--- config.mk ---
export PLATFORM = ihp-sg13g2
export DESIGN_NAME = aquarium_pump_driver
export DESIGN_NICKNAME = d
export VERILOG_FILES = /design/src/rtl/aquarium_pump_driver.sv
export SDC_FILE = /design/constraint.sdc
export NUM_CORES = 1
export LEC_CHECK = 0
export BUFFER_PORTS_ARGS = -buffer_cell sg13g2_buf_1
export CORE_ASPECT_RATIO = 0.9
export CORE_UTILIZATION = 65
export DETAILED_ROUTE_END_ITERATION = 10
export PLACE_DENSITY = 0.88
export SYNTH_ARGS = -nofsm -noshare
export SYNTH_HDL_FRONTEND = slang
export SYNTH_SLANG_ARGS = --single-unit
--- constraint.sdc ---
create_clock -name clk -period 3.96 [get_ports clk]
set_input_delay 0.792 -clock clk [delete_from_list [all_inputs] [get_ports clk]]
set_output_delay 0.792 -clock clk [all_outputs]
set_load 0.005 [all_outputs]
--- src/rtl/aquarium_pump_driver.sv ---
// rtl/aquarium_pump_driver.sv - hot/cold pump relay driver with minimum on/off timing and dry-run protection
//
// Purpose: turns the thermal controller's level requests into relay enables,
// holding each pump on for at least MIN_ON ticks, keeping both pumps off for
// at least MIN_OFF ticks after any stop, never driving both pumps at once and
// dropping both immediately when the tank runs dry.
//
// Optional feature macro: PUMP_RUNTIME_EN (adds hot_runtime / cold_runtime).
//
// Ports:
//   clk                in   system clock, rising edge
//   clr                in   synchronous active-high reset
//   pump_control_hot   in   hot pump request (level)
//   pump_control_cold  in   cold pump request (level)
//   water_level_ok     in   1 = water present, 0 = dry
//   hot_pump_en        out  hot pump relay drive
//   cold_pump_en       out  cold pump relay drive
//   dry_fault          out  high while in FAULT
//   req_conflict       out  both requests were high at the previous edge
//   hot_runtime        out  ticks spent in HOT_ON, saturating (PUMP_RUNTIME_EN only)
//   cold_runtime       out  ticks spent in COLD_ON, saturating (PUMP_RUNTIME_EN only)
//   pump_state         out  IDLE=0, HOT_ON=1, COLD_ON=2, COOLDOWN=3, FAULT=4

module aquarium_pump_driver #(
    parameter int unsigned TICK_DIV = 50000000,
    parameter int unsigned MIN_ON   = 5,
    parameter int unsigned MIN_OFF  = 10,
    parameter int unsigned TMR_W    = 8,
    parameter int unsigned RT_W     = 24
) (
    input  logic            clk,
    input  logic            clr,
    input  logic            pump_control_hot,
    input  logic            pump_control_cold,
    input  logic            water_level_ok,
    output logic            hot_pump_en,
    output logic            cold_pump_en,
    output logic            dry_fault,
    output logic            req_conflict,
`ifdef PUMP_RUNTIME_EN
    output logic [RT_W-1:0] hot_runtime,
    output logic [RT_W-1:0] cold_runtime,
`endif
    output logic [2:0]      pump_state
);

    localparam int unsigned PRESC_W = (TICK_DIV > 2) ? $clog2(TICK_DIV) : 1;
    localparam logic [PRESC_W-1:0] PRESC_MAX = PRESC_W'(TICK_DIV - 1);
    localparam logic [TMR_W-1:0]   TMR_ON    = TMR_W'(MIN_ON);
    localparam logic [TMR_W-1:0]   TMR_OFF   = TMR_W'(MIN_OFF);

    typedef enum logic [2:0] {
        ST_IDLE     = 3'd0,
        ST_HOT_ON   = 3'd1,
        ST_COLD_ON  = 3'd2,
        ST_COOLDOWN = 3'd3,
        ST_FAULT    = 3'd4
    } state_t;

    state_t             state_q, state_d;
    logic [PRESC_W-1:0] presc_q, presc_d;
    logic [TMR_W-1:0]   tmr_q, tmr_d;
    logic               hot_en_q, hot_en_d;
    logic               cold_en_q, cold_en_d;
    logic               dry_q, dry_d;
    logic               conflict_q, conflict_d;

    logic               tick;
    logic [TMR_W-1:0]   tmr_dec;
    logic               tmr_done;
    logic               hot_req;
    logic               cold_req;

    always_comb begin
        tick     = (presc_q == PRESC_MAX);
        // Exit decisions look at the timer value after this edge's tick, so a
        // pump whose request drops early is on for exactly MIN_ON*TICK_DIV cycles.
        tmr_dec  = (tick && (tmr_q != '0)) ? tmr_q - 1'b1 : tmr_q;
        tmr_done = (tmr_dec == '0);
        hot_req  = pump_control_hot & ~pump_control_cold;
        cold_req = pump_control_cold & ~pump_control_hot;

        state_d = state_q;
        if (!water_level_ok) begin
            state_d = ST_FAULT;
        end else begin
            case (state_q)
                ST_IDLE: begin
                    if (hot_req) begin
                        state_d = ST_HOT_ON;
                    end else if (cold_req) begin
                        state_d = ST_COLD_ON;
                    end
                end
                ST_HOT_ON: begin
                    if (!hot_req && tmr_done) begin
                        state_d = ST_COOLDOWN;
                    end
                end
                ST_COLD_ON: begin
                    if (!cold_req && tmr_done) begin
                        state_d = ST_COOLDOWN;
                    end
                end
                ST_COOLDOWN: begin
                    if (tmr_done) begin
                        state_d = ST_IDLE;
                    end
                end
                ST_FAULT: state_d = ST_COOLDOWN;
                default:  state_d = ST_IDLE;
            endcase
        end

        tmr_d   = tmr_dec;
        presc_d = tick ? '0 : presc_q + 1'b1;
        // Every state starts its timing from a fresh prescaler phase.
        if (state_d != state_q) begin
            presc_d = '0;
            case (state_d)
                ST_HOT_ON, ST_COLD_ON: tmr_d = TMR_ON;
                ST_COOLDOWN:           tmr_d = TMR_OFF;
                default:               tmr_d = '0;
            endcase
        end

        hot_en_d   = (state_d == ST_HOT_ON);
        cold_en_d  = (state_d == ST_COLD_ON);
        dry_d      = (state_d == ST_FAULT);
        conflict_d = pump_control_hot & pump_control_cold;
    end

    always_ff @(posedge clk) begin
        if (clr) begin
            state_q    <= ST_IDLE;
            presc_q    <= '0;
            tmr_q      <= '0;
            hot_en_q   <= 1'b0;
            cold_en_q  <= 1'b0;
            dry_q      <= 1'b0;
            conflict_q <= 1'b0;
        end else begin
            state_q    <= state_d;
            presc_q    <= presc_d;
            tmr_q      <= tmr_d;
            hot_en_q   <= hot_en_d;
            cold_en_q  <= cold_en_d;
            dry_q      <= dry_d;
            conflict_q <= conflict_d;
        end
    end

    assign hot_pump_en  = hot_en_q;
    assign cold_pump_en = cold_en_q;
    assign dry_fault    = dry_q;
    assign req_conflict = conflict_q;
    assign pump_state   = state_q;

`ifdef PUMP_RUNTIME_EN
    logic [RT_W-1:0] hot_rt_q, hot_rt_d;
    logic [RT_W-1:0] cold_rt_q, cold_rt_d;

    always_comb begin
        hot_rt_d  = hot_rt_q;
        cold_rt_d = cold_rt_q;
        if (tick && (state_q == ST_HOT_ON) && (hot_rt_q != '1)) begin
            hot_rt_d = hot_rt_q + 1'b1;
        end
        if (tick && (state_q == ST_COLD_ON) && (cold_rt_q != '1)) begin
            cold_rt_d = cold_rt_q + 1'b1;
        end
    end

    always_ff @(posedge clk) begin
        if (clr) begin
            hot_rt_q  <= '0;
            cold_rt_q <= '0;
        end else begin
            hot_rt_q  <= hot_rt_d;
            cold_rt_q <= cold_rt_d;
        end
    end

    assign hot_runtime  = hot_rt_q;
    assign cold_runtime = cold_rt_q;
`endif

endmodule

==> parameters.txt, run 1 <==
Parameter                              Value

GRT
  Largest net degree at the start of global routing ... 9
  Vias in the first global route ... 1683
  Total routing usage reported by global routing ... 0.0658
  Total congestion overflow ... 0
  First-pass GRT wire length ... 9550 um
  Initial antenna violation count ... 0

Floorplan
  Total number of placement rows ... 19
  Floorplan Core Area ... 0.00596 sq mm
  Number of top-level design ports ... 12
  Number of well-tap cells placed ... 0
  Total Die Area ... 0.0131 sq mm
  Overall die width ... 119 um
  Initial core utilization ... 0.686
  Vertical die dimension ... 110 um

STA
  Relative max-transition margin ... 0.858
  Max-fanout violation count ... 0
  Hold Slack ... 0.320 ns
  Minimum setup slack in the final design ... 1.21 ns
  Final worst-path cycle share ... 0.694
  Hold Vio Cnt, Final ... 0
  Worst setup skew after layout ... 0.00548 ns
  Minimum clock period after layout ... 2.75 ns
  Max-slew violation count ... 0
  Setup repair after global routing missed its margin ... false
  Sum of negative setup slack ... 0 ns
  Maximum achievable frequency ... 364 MHz
  Number of failing setup endpoints in the final timing report ... 0
  Slew at the pin closest to its max-slew limit ... 0.355 ns

Critical path
  Crit path capture type ... flop
  Startpoint type of the worst setup path ... flop
  Required time of the critical path ... 4.06 ns
  Type of the worst setup path ... reg2reg
  Maximum fanout along the worst path ... 8
  Arrival time of data at the critical path endpoint ... 2.85 ns

Power
  Static Leakage ... 0.110 uW
  Worst IR drop on VDD ... 0.00150 V
  Pwr dens ... 188 mW/mm^2
  Overall Power ... 854 uW

Route
  Number of vias after detailed routing ... 1639
  Aggregate routed wire length ... 5540 um
  Residual DRC count ... 0
  Starting DRT DRC Count ... 85
  Post-route antenna net violation count ... 0
  Per-cell routed wire length ... 18.8 um
  Via density per instance ... 5.57
  First-pass detailed-route iteration total ... 6

Synthesis
  Average size of a mapped cell ... 17.6 sq um
  Area of the mapped netlist ... 0.00409 sq mm
  Portion of synthesized cell area occupied by the leading cell type ... 0.479
  Multiplexer share of the synthesized area ... 0.0146
  Dominant combinational cell family by area after synthesis ... simple AND/OR/NAND/NOR gates
  Most frequent cell after synthesis ... dfrbpq_1
  Number of cells produced by synthesis ... 233
  Biggest area contributors in the synthesized netlist ... dfrbpq_1 48%, xnor2_1 5.3%, xor2_1 5.0%, nor3_2 4.8%, nor2_2 4.3%
  Most used DFF post-synth ... dfrbpq_1
  Area fraction in compound gates after synthesis ... 0.0736
  Simple-gate area share of the yosys netlist ... 0.288
  Xor and xnor fraction of the mapped netlist area ... 0.103
  Synth area leader ... dfrbpq_1
  Yosys cell types ... 33
  Top cells by instance count after synthesis ... 40 x dfrbpq_1, 17 x nand2_1, 16 x nor2_2, 15 x nor2_1, 15 x xnor2_1
  Warnings from Yosys ... 1
  Sequential-to-total area share from yosys stat ... 0.479
  Synthesized flop and latch total ... 40

Clock tree
  Reg clk slew, reported paths ... 0.04 ns
  Buffer type at the clock tree root ... buf_4
  # Post-CTS Setup Buffers ... 0
  CTS Hold Bufs ... 0
  H-tree levels ... 3
  Clock net sink count ... 40
  Resize count post-CTS ... 0
  Buffers from clock root to sink, at most ... 2
  Clock latency reported for the late side of the worst-skew pair ... 0.23 ns
  Number of buffers added by the clock tree synthesis step ... 9
  Clock tree from TritonCTS ... done

Final layout
  Proportion of layout cells with a drive suffix above 1 ... 0.153
  Number of diodes ... 0
  Util after Layout ... 0.761
  Layout Area Growth over Synthesis ... 11.0%
  Post-layout net count ... 301
  Number of fill cells ... 261

Placed design
  Post-placement setup slack ... 1.24 ns
  Number of port buffers ... 11
  Half-perimeter wire length after placement ... 4340 um
  Final weighted congestion in routability-driven placement ... 0.440

Min path
  Hold Crit Class ... reg2reg

Status
  Status ... completed

Job
  Number of max-capacitance violations reported ... 0
==> report_power, final <==
group	total [uW]	internal (uW)	switching [uW]
logic	113	47.0	65.6
registers	574	565	9.05
clock network	167	83.1	84.2
==> per-stage QoR <==
| step | area (sq um) | instances |
|---|---|---|
| 4_1_cts | 4540 | 294 |
| 3_5_place_dp | 4410 | 285 |
| 3_3_place_gp | 4410 | 285 |
| 5_1_grt | 4540 | 294 |
| 6_report | 4540 | 294 |
| 2_1_floorplan | 4370 | 272 |
==> sequential cells by signal, indices dropped and copies added, names as in the netlist <==
name,flops
presc_q,26
tmr_q,8
pump_state,3
cold_pump_en,1
hot_pump_en,1
req_conflict,1
==> routing by layer <==
layer,global-route usage,vias to the layer above,wire [um]
Metal1,-,908,-
Metal2,0.176,713,3170
Metal5,0,-,0
Metal3,0.0973,18,2320
Metal4,0,0,46
==> layout make-up <==
| type | instances | area, sq um | area share |
|---|---|---|---|
| clock buffers | 9 | 131 | 0.0288 |
| inverters | 13 | 70.8 | 0.0156 |
| multi-input cells | 174 | 1960 | 0.431 |
| flip-flops and latches | 40 | 1960 | 0.431 |
| tie cells | 40 | 290 | 0.0639 |
| repair buffers | 18 | 131 | 0.0288 |
==> logic make-up (layout without fill, tap and decap cells) <==
group / after synthesis / after routing
other: 1 / 40
AND/OR/NAND/NOR: 115 / 115
XOR/XNOR: 29 / 29
buffers and inverters: 18 / 40
flip-flops: 40 / 40
AO/OA/AOI/OAI: 27 / 27
multiplexers: 3 / 3
==> path summary, 6_finish.rpt <==
path / depth (start not counted) / start / endpoint / slack, ns
min: 1 / presc_q[0]$_SDFF_PP0_ / presc_q[0]$_SDFF_PP0_ / 0.32
max: 11 / presc_q[0]$_SDFF_PP0_ / presc_q[15]$_SDFF_PP0_ / 1.21
max reg2reg: 11 / presc_q[0]$_SDFF_PP0_ / presc_q[15]$_SDFF_PP0_ / 1.21
min reg2reg: 1 / presc_q[0]$_SDFF_PP0_ / presc_q[0]$_SDFF_PP0_ / 0.32
==> layout by cell type (no fill, tap or decap), types with 4 or more instances in the layout <==
cell type,instances
nor2_2,16
inv_1,13
nor3_2,12
dfrbpq_1,40
a21oi_1,4
tiehi,40
xor2_1,14
nand4_1,5
a21o_1,6
nand3_1,10
nor3_1,5
buf_4,9
xnor2_1,15
and2_1,8
nand2b_1,6
o21ai_1,10
nor2b_1,6
nand2_1,17
nor2_1,15
buf_1,18
==> critical path, stage by stage, from the launching register on <==
cell	delay (ns)
dfrbpq_1	0.23
nand4_1	0.27
or2_1	0.24
nor3_2	0.30
nand3b_1	0.25
nand3_1	0.18
mux2_2	0.24
xnor2_1	0.17
a21oi_2	0.17
buf_1	0.22
buf_1	0.26
nor3_2	0.08
No activity file was read; power rests on OpenSTA's default activity.
==> inputs of run 2 (changes only) <==
CORE_UTILIZATION = 54   (was 65)
PLACE_DENSITY = 0.78   (was 0.88)
clock period = 2.25 ns   (was 3.96 ns; I/O delays follow)
==> parameters.txt, run 2 (synthesized netlist as in run 1, its figures left out) <==
Parameter                              Value

Final layout
  Register with the highest flop count ... presc_q
  Post-layout net count ... 317
  Most frequent cells in the layout ... 40 x dfrbpq_1, 40 x tiehi, 29 x buf_1, 17 x nand2_1, 16 x nor2_2
  Finished Layout Cells ... 310
  Proportion of layout cells with a drive suffix above 1 ... 0.165
  Sequential cell area ... 0.00196 sq mm
  Area occupied by multi-input gates ... 0.00197 sq mm
  Flip-flop count of the largest register after layout ... 26
  Number of fill cells ... 383
  Number of diodes ... 0
  Layout Area Growth over Synthesis ... 14.5%

Route
  Routed length on Metal4 ... 186 um
  Metal3 Wirelength ... 2320 um
  Post-route antenna net violation count ... 0
  Per-cell routed wire length ... 19.3 um
  Via density per instance ... 5.38
  Aggregate routed wire length ... 5980 um
  Total routed wire length on the Metal2 layer ... 3470 um
  Residual DRC count ... 0
  Number of vias after detailed routing ... 1667
  First-pass detailed-route iteration total ... 4
  Starting DRT DRC Count ... 76

STA
  Max-slew violation count ... 0
  Minimum clock period after layout ... 2.16 ns
  Minimum setup slack in the final design ... 0.0887 ns
  Number of failing setup endpoints in the final timing report ... 0
  Worst setup skew after layout ... 0.00401 ns
  Slew at the pin closest to its max-slew limit ... 0.349 ns
  Max-fanout violation count ... 0
  Maximum achievable frequency ... 463 MHz
  Final worst-path cycle share ... 0.961
  Hold Vio Cnt, Final ... 0
  Relative max-transition margin ... 0.861

Clock tree
  Reg clk slew, reported paths ... 0.04 ns
  Clock tree from TritonCTS ... done
  Clock net sink count ... 40
  Number of buffers added by the clock tree synthesis step ... 9
  Buffers from clock root to sink, at most ... 2
  CTS Hold Bufs ... 0
  Buffer type at the clock tree root ... buf_4
  Clock latency reported for the late side of the worst-skew pair ... 0.23 ns
  H-tree levels ... 3

Power
  Worst IR drop on VDD ... 0.00261 V
  Overall Power ... 1530 uW
  Static Leakage ... 0.176 uW
  Pwr dens ... 327 mW/mm^2

GRT
  First-pass GRT wire length ... 9780 um
  Total routing usage reported by global routing ... 0.0597
  Initial antenna violation count ... 0
  Largest net degree at the start of global routing ... 9
  Total congestion overflow ... 0
  Vias in the first global route ... 1676

Critical path
  Critical Path, Cell by Cell ... nand4_1 -> buf_1 -> nor4_2 -> nand4_1 -> o21ai_1 -> nand3_1 -> buf_1 -> mux2_2 -> nor3_1 -> a21oi_2 -> buf_1 -> buf_2 -> nor2_2
  Type of the worst setup path ... reg2reg
  Required time of the critical path ... 2.36 ns
  Stage delay of the slowest cell on the critical path ... 0.22 ns
  Startpoint type of the worst setup path ... flop
  Crit path capture type ... flop
  Arrival time of data at the critical path endpoint ... 2.27 ns
  Slowest CP cell ... dfrbpq_1
  Most used cell along the critical path ... buf_1
  Maximum fanout along the worst path ... 5
  Worst Reg-to-Reg Cells ... 13

Floorplan
  Number of well-tap cells placed ... 0
  Vertical die dimension ... 118 um
  Number of top-level design ports ... 12
  Total Die Area ... 0.0149 sq mm
  Floorplan Core Area ... 0.00724 sq mm
  Total number of placement rows ... 21
  Overall die width ... 127 um
  Initial core utilization ... 0.565

Min path
  Hold-critical path depth ... 1
  Hold Crit Class ... reg2reg

Status
  Status ... completed

Placed design
  Post-placement setup slack ... 0.0483 ns
  Half-perimeter wire length after placement ... 4570 um
  Cell count after placement ... 291
  Final weighted congestion in routability-driven placement ... 0.436
  Number of port buffers ... 11

Job
  Number of max-capacitance violations reported ... 0
## run 2: path summary, 6_finish.rpt
path	endpoint	start	slack, ns
worst max-delay path	presc_q[8]$_SDFF_PP0_	presc_q[12]$_SDFF_PP0_	0.09
worst min-delay path	presc_q[0]$_SDFF_PP0_	presc_q[0]$_SDFF_PP0_	0.32
worst max register to register	presc_q[8]$_SDFF_PP0_	presc_q[12]$_SDFF_PP0_	0.09
worst min register to register	presc_q[0]$_SDFF_PP0_	presc_q[0]$_SDFF_PP0_	0.32
## run 2: power breakdown
part	switching (uW)	internal (uW)
clock	157	146
sequential	17.2	994
combinational	121	96.8
total	295	1240
## run 2: final cells by class
type | count | area share
multi-input combinational | 174 | 0.421
sequential | 40 | 0.418
tie | 40 | 0.0620
timing repair buffer | 34 | 0.0558
clock buffer | 9 | 0.0279
inverter | 13 | 0.0151
## run 2: layer usage
metal,vias to the layer above,track usage,part of all wire
Metal1,936,-,-
Metal2,699,0.156,0.58
Metal3,32,0.0899,0.39
Metal4,0,0.000946,0.031
Metal5,-,0,0
## run 2: timing repair
item / 4_1_cts / 5_1_grt
setup buffers: 0 / 10
setup endpoints to repair: 0 / 34
resized for setup: 0 / 2
## run 2: critical path: cells and delay by family, from the launching register on
family | cells | cell delay (ns)
DFF | 1 | 0.22
buffers and inverters | 4 | 0.50
muxes | 1 | 0.16
and+or+nand+nor | 6 | 0.90
AOI/OAI and AO/OA | 2 | 0.27
## run 2: stage by stage
step / util / hold WS (ns) / TNS [ns] / instance area, sq um
6_report: 0.647 / 0.317 / 0 / 4680
4_1_cts: 0.634 / 0.318 / 0 / 4590
3_3_place_gp: 0.616 / 0.306 / 0 / 4460
3_5_place_dp: 0.616 / 0.308 / 0 / 4460
5_1_grt: 0.647 / 0.326 / -1.98 / 4680
2_1_floorplan: - / 0.280 / 0 / 4370
==> inputs of run 3 (changes only) <==
CORE_UTILIZATION = 56   (was 54)
CTS_BUF_LIST = sg13g2_buf_4 sg13g2_buf_8   (was not set)
MAX_ROUTING_LAYER = Metal4   (was not set)
PLACE_DENSITY = 0.79   (was 0.78)
==> parameters.txt, run 3 (synthesized netlist as in run 1, its figures left out) <==
Parameter                              Value

Status
  Status ... completed

Power
  Share of total power in sequential cells ... 0.658
  Switching part of the total power ... 0.191
  Logic gate share of total power ... 0.147
  Portion of total power attributed to the clock network ... 0.196
  Net Switching ... 294 uW
  Pwr dens ... 327 mW/mm^2
  Worst IR drop on VDD ... 0.00447 V
  Internal power of the cells ... 1240 uW
  Static Leakage ... 0.170 uW

Clock tree
  Clock tree from TritonCTS ... done
  Clock latency reported for the late side of the worst-skew pair ... 0.23 ns
  Buffers from clock root to sink, at most ... 2
  H-tree levels ... 3
  CTS Hold Bufs ... 0
  Reg clk slew, reported paths ... 0.04 ns
  Number of buffers added by the clock tree synthesis step ... 9
  Clock net sink count ... 40
  Buffer type at the clock tree root ... buf_4

Critical path
  Flop2flop setup slack ... 0.19 ns
  Required time of the critical path ... 2.35 ns
  Stage delay of the slowest cell on the critical path ... 0.23 ns
  Slowest CP cell ... dfrbpq_1
  Type of the worst setup path ... reg2reg
  Startpoint type of the worst setup path ... flop
  Arrival time of data at the critical path endpoint ... 2.16 ns
  Critical Path, Cell by Cell ... nand4_1 -> buf_2 -> nor4_2 -> nand3_1 -> a221oi_1 -> nand3_1 -> buf_1 -> mux2_2 -> nor3_2 -> a21oi_2 -> buf_4 -> buf_2 -> nor3_2
  Crit path capture type ... flop
  Maximum fanout along the worst path ... 7

Floorplan
  Overall die width ... 125 um
  Number of top-level design ports ... 12
  Total number of placement rows ... 21
  Total Die Area ... 0.0145 sq mm
  Initial core utilization ... 0.574
  Number of well-tap cells placed ... 0
  Vertical die dimension ... 116 um
  Floorplan Core Area ... 0.00713 sq mm

Route
  Routed length on Metal4 ... 35 um
  Total routed wire length on the Metal2 layer ... 3260 um
  Residual DRC count ... 0
  Metal3 Wirelength ... 2390 um
  Aggregate routed wire length ... 5680 um
  Number of vias after detailed routing ... 1661
  Starting DRT DRC Count ... 75
  Per-cell routed wire length ... 18.3 um
  Post-route antenna net violation count ... 0
  First-pass detailed-route iteration total ... 4
  Via density per instance ... 5.36

Final layout
  Flip-flop count of the largest register after layout ... 26
  Register with the highest flop count ... presc_q
  Number of fill cells ... 357
  Proportion of layout cells with a drive suffix above 1 ... 0.177
  Layout Area Growth over Synthesis ... 14.9%
  Post-layout net count ... 317
  Finished Layout Cells ... 310
  Number of diodes ... 0
  Most frequent cells in the layout ... 40 x dfrbpq_1, 40 x tiehi, 27 x buf_1, 17 x nand2_1, 17 x nor2_2

GRT
  Total routing usage reported by global routing ... 0.0829
  Vias in the first global route ... 1758
  Largest net degree at the start of global routing ... 9
  Total congestion overflow ... 0
  First-pass GRT wire length ... 9750 um
  Initial antenna violation count ... 0

STA
  Maximum achievable frequency ... 486 MHz
  Slew at the pin closest to its max-slew limit ... 0.323 ns
  Relative max-transition margin ... 0.871
  Final worst-path cycle share ... 0.915
  Number of failing setup endpoints in the final timing report ... 0
  Hold Vio Cnt, Final ... 0
  Minimum clock period after layout ... 2.06 ns
  Hold Slack ... 0.323 ns
  Worst setup skew after layout ... 0.00652 ns
  Max-fanout violation count ... 0
  Max-slew violation count ... 0

Min path
  Hold Crit Class ... reg2reg

Placed design
  Number of port buffers ... 11
  Cell count after placement ... 293
  Half-perimeter wire length after placement ... 4450 um
  Final weighted congestion in routability-driven placement ... 0.533

Job
  Number of max-capacitance violations reported ... 0
==> run 3: cell types whose count changed in the layout (fill, tap and decap cells not counted) <==
cell,change
buf_1,-2
buf_2,+2
nor2_1,-1
nor2_2,+1
nor3_1,-1
nor3_2,+1
==> run 3: power by group through the flow <==
stage / Combinational, uW / Sequential [uW] / Clock, uW
after CTS: 213 / 1010 / 309
final: 226 / 1010 / 301
after global placement: 207 / 1020 / 0
after detailed placement: 212 / 1020 / 0
after floorplan: 170 / 1020 / 0
after global routing: 249 / 1010 / 344
==> run 3: timing repair <==
action                     4_1_cts  5_1_grt
setup buffers                    0        8
resized for setup                0        4
setup endpoints to repair        0       34
==> run 3: layout make-up <==
cell class | instances | area [sq um] | area share
multi-input combinational | 174 | 1980 | 0.422
timing repair buffer | 34 | 265 | 0.0564
inverter | 13 | 70.8 | 0.0151
clock buffer | 9 | 131 | 0.0278
tie | 40 | 290 | 0.0618
sequential | 40 | 1960 | 0.417
==> run 3: path summary, 6_finish.rpt <==
path / from / to / cells after the start
min: presc_q[0]$_SDFF_PP0_ / presc_q[0]$_SDFF_PP0_ / 1
max reg2reg: presc_q[12]$_SDFF_PP0_ / presc_q[14]$_SDFF_PP0_ / 13
min reg2reg: presc_q[0]$_SDFF_PP0_ / presc_q[0]$_SDFF_PP0_ / 1
max: presc_q[12]$_SDFF_PP0_ / presc_q[14]$_SDFF_PP0_ / 13
==> run 3: through the flow <==
stage | util | setup slack (ns) | instance area, sq um | TNS [ns] | total power (uW)
2_1_floorplan | - | 0.272 | 4370 | 0 | 1190
3_3_place_gp | 0.629 | 0.169 | 4480 | 0 | 1230
3_5_place_dp | 0.629 | 0.0443 | 4480 | 0 | 1230
4_1_cts | 0.647 | 0.0141 | 4610 | 0 | 1530
5_1_grt | 0.659 | -0.00357 | 4700 | -0.00357 | 1600
6_report | 0.659 | 0.191 | 4700 | 0 | 1540
==> run 3: routing by layer <==
| layer | track usage | part of all wire |
|---|---|---|
| Metal5 | - | 0 |
| Metal3 | 0.0940 | 0.42 |
| Metal2 | 0.151 | 0.57 |
| Metal4 | 0 | 0.0062 |
==> run 3: worst max-delay path, delay by kind of cell, from the launching register on <==
kind            cells  cell delay, ns
compound gates      2            0.30
buf+inv             4            0.45
flops               1            0.23
mux                 1            0.15
simple gates        6            0.80
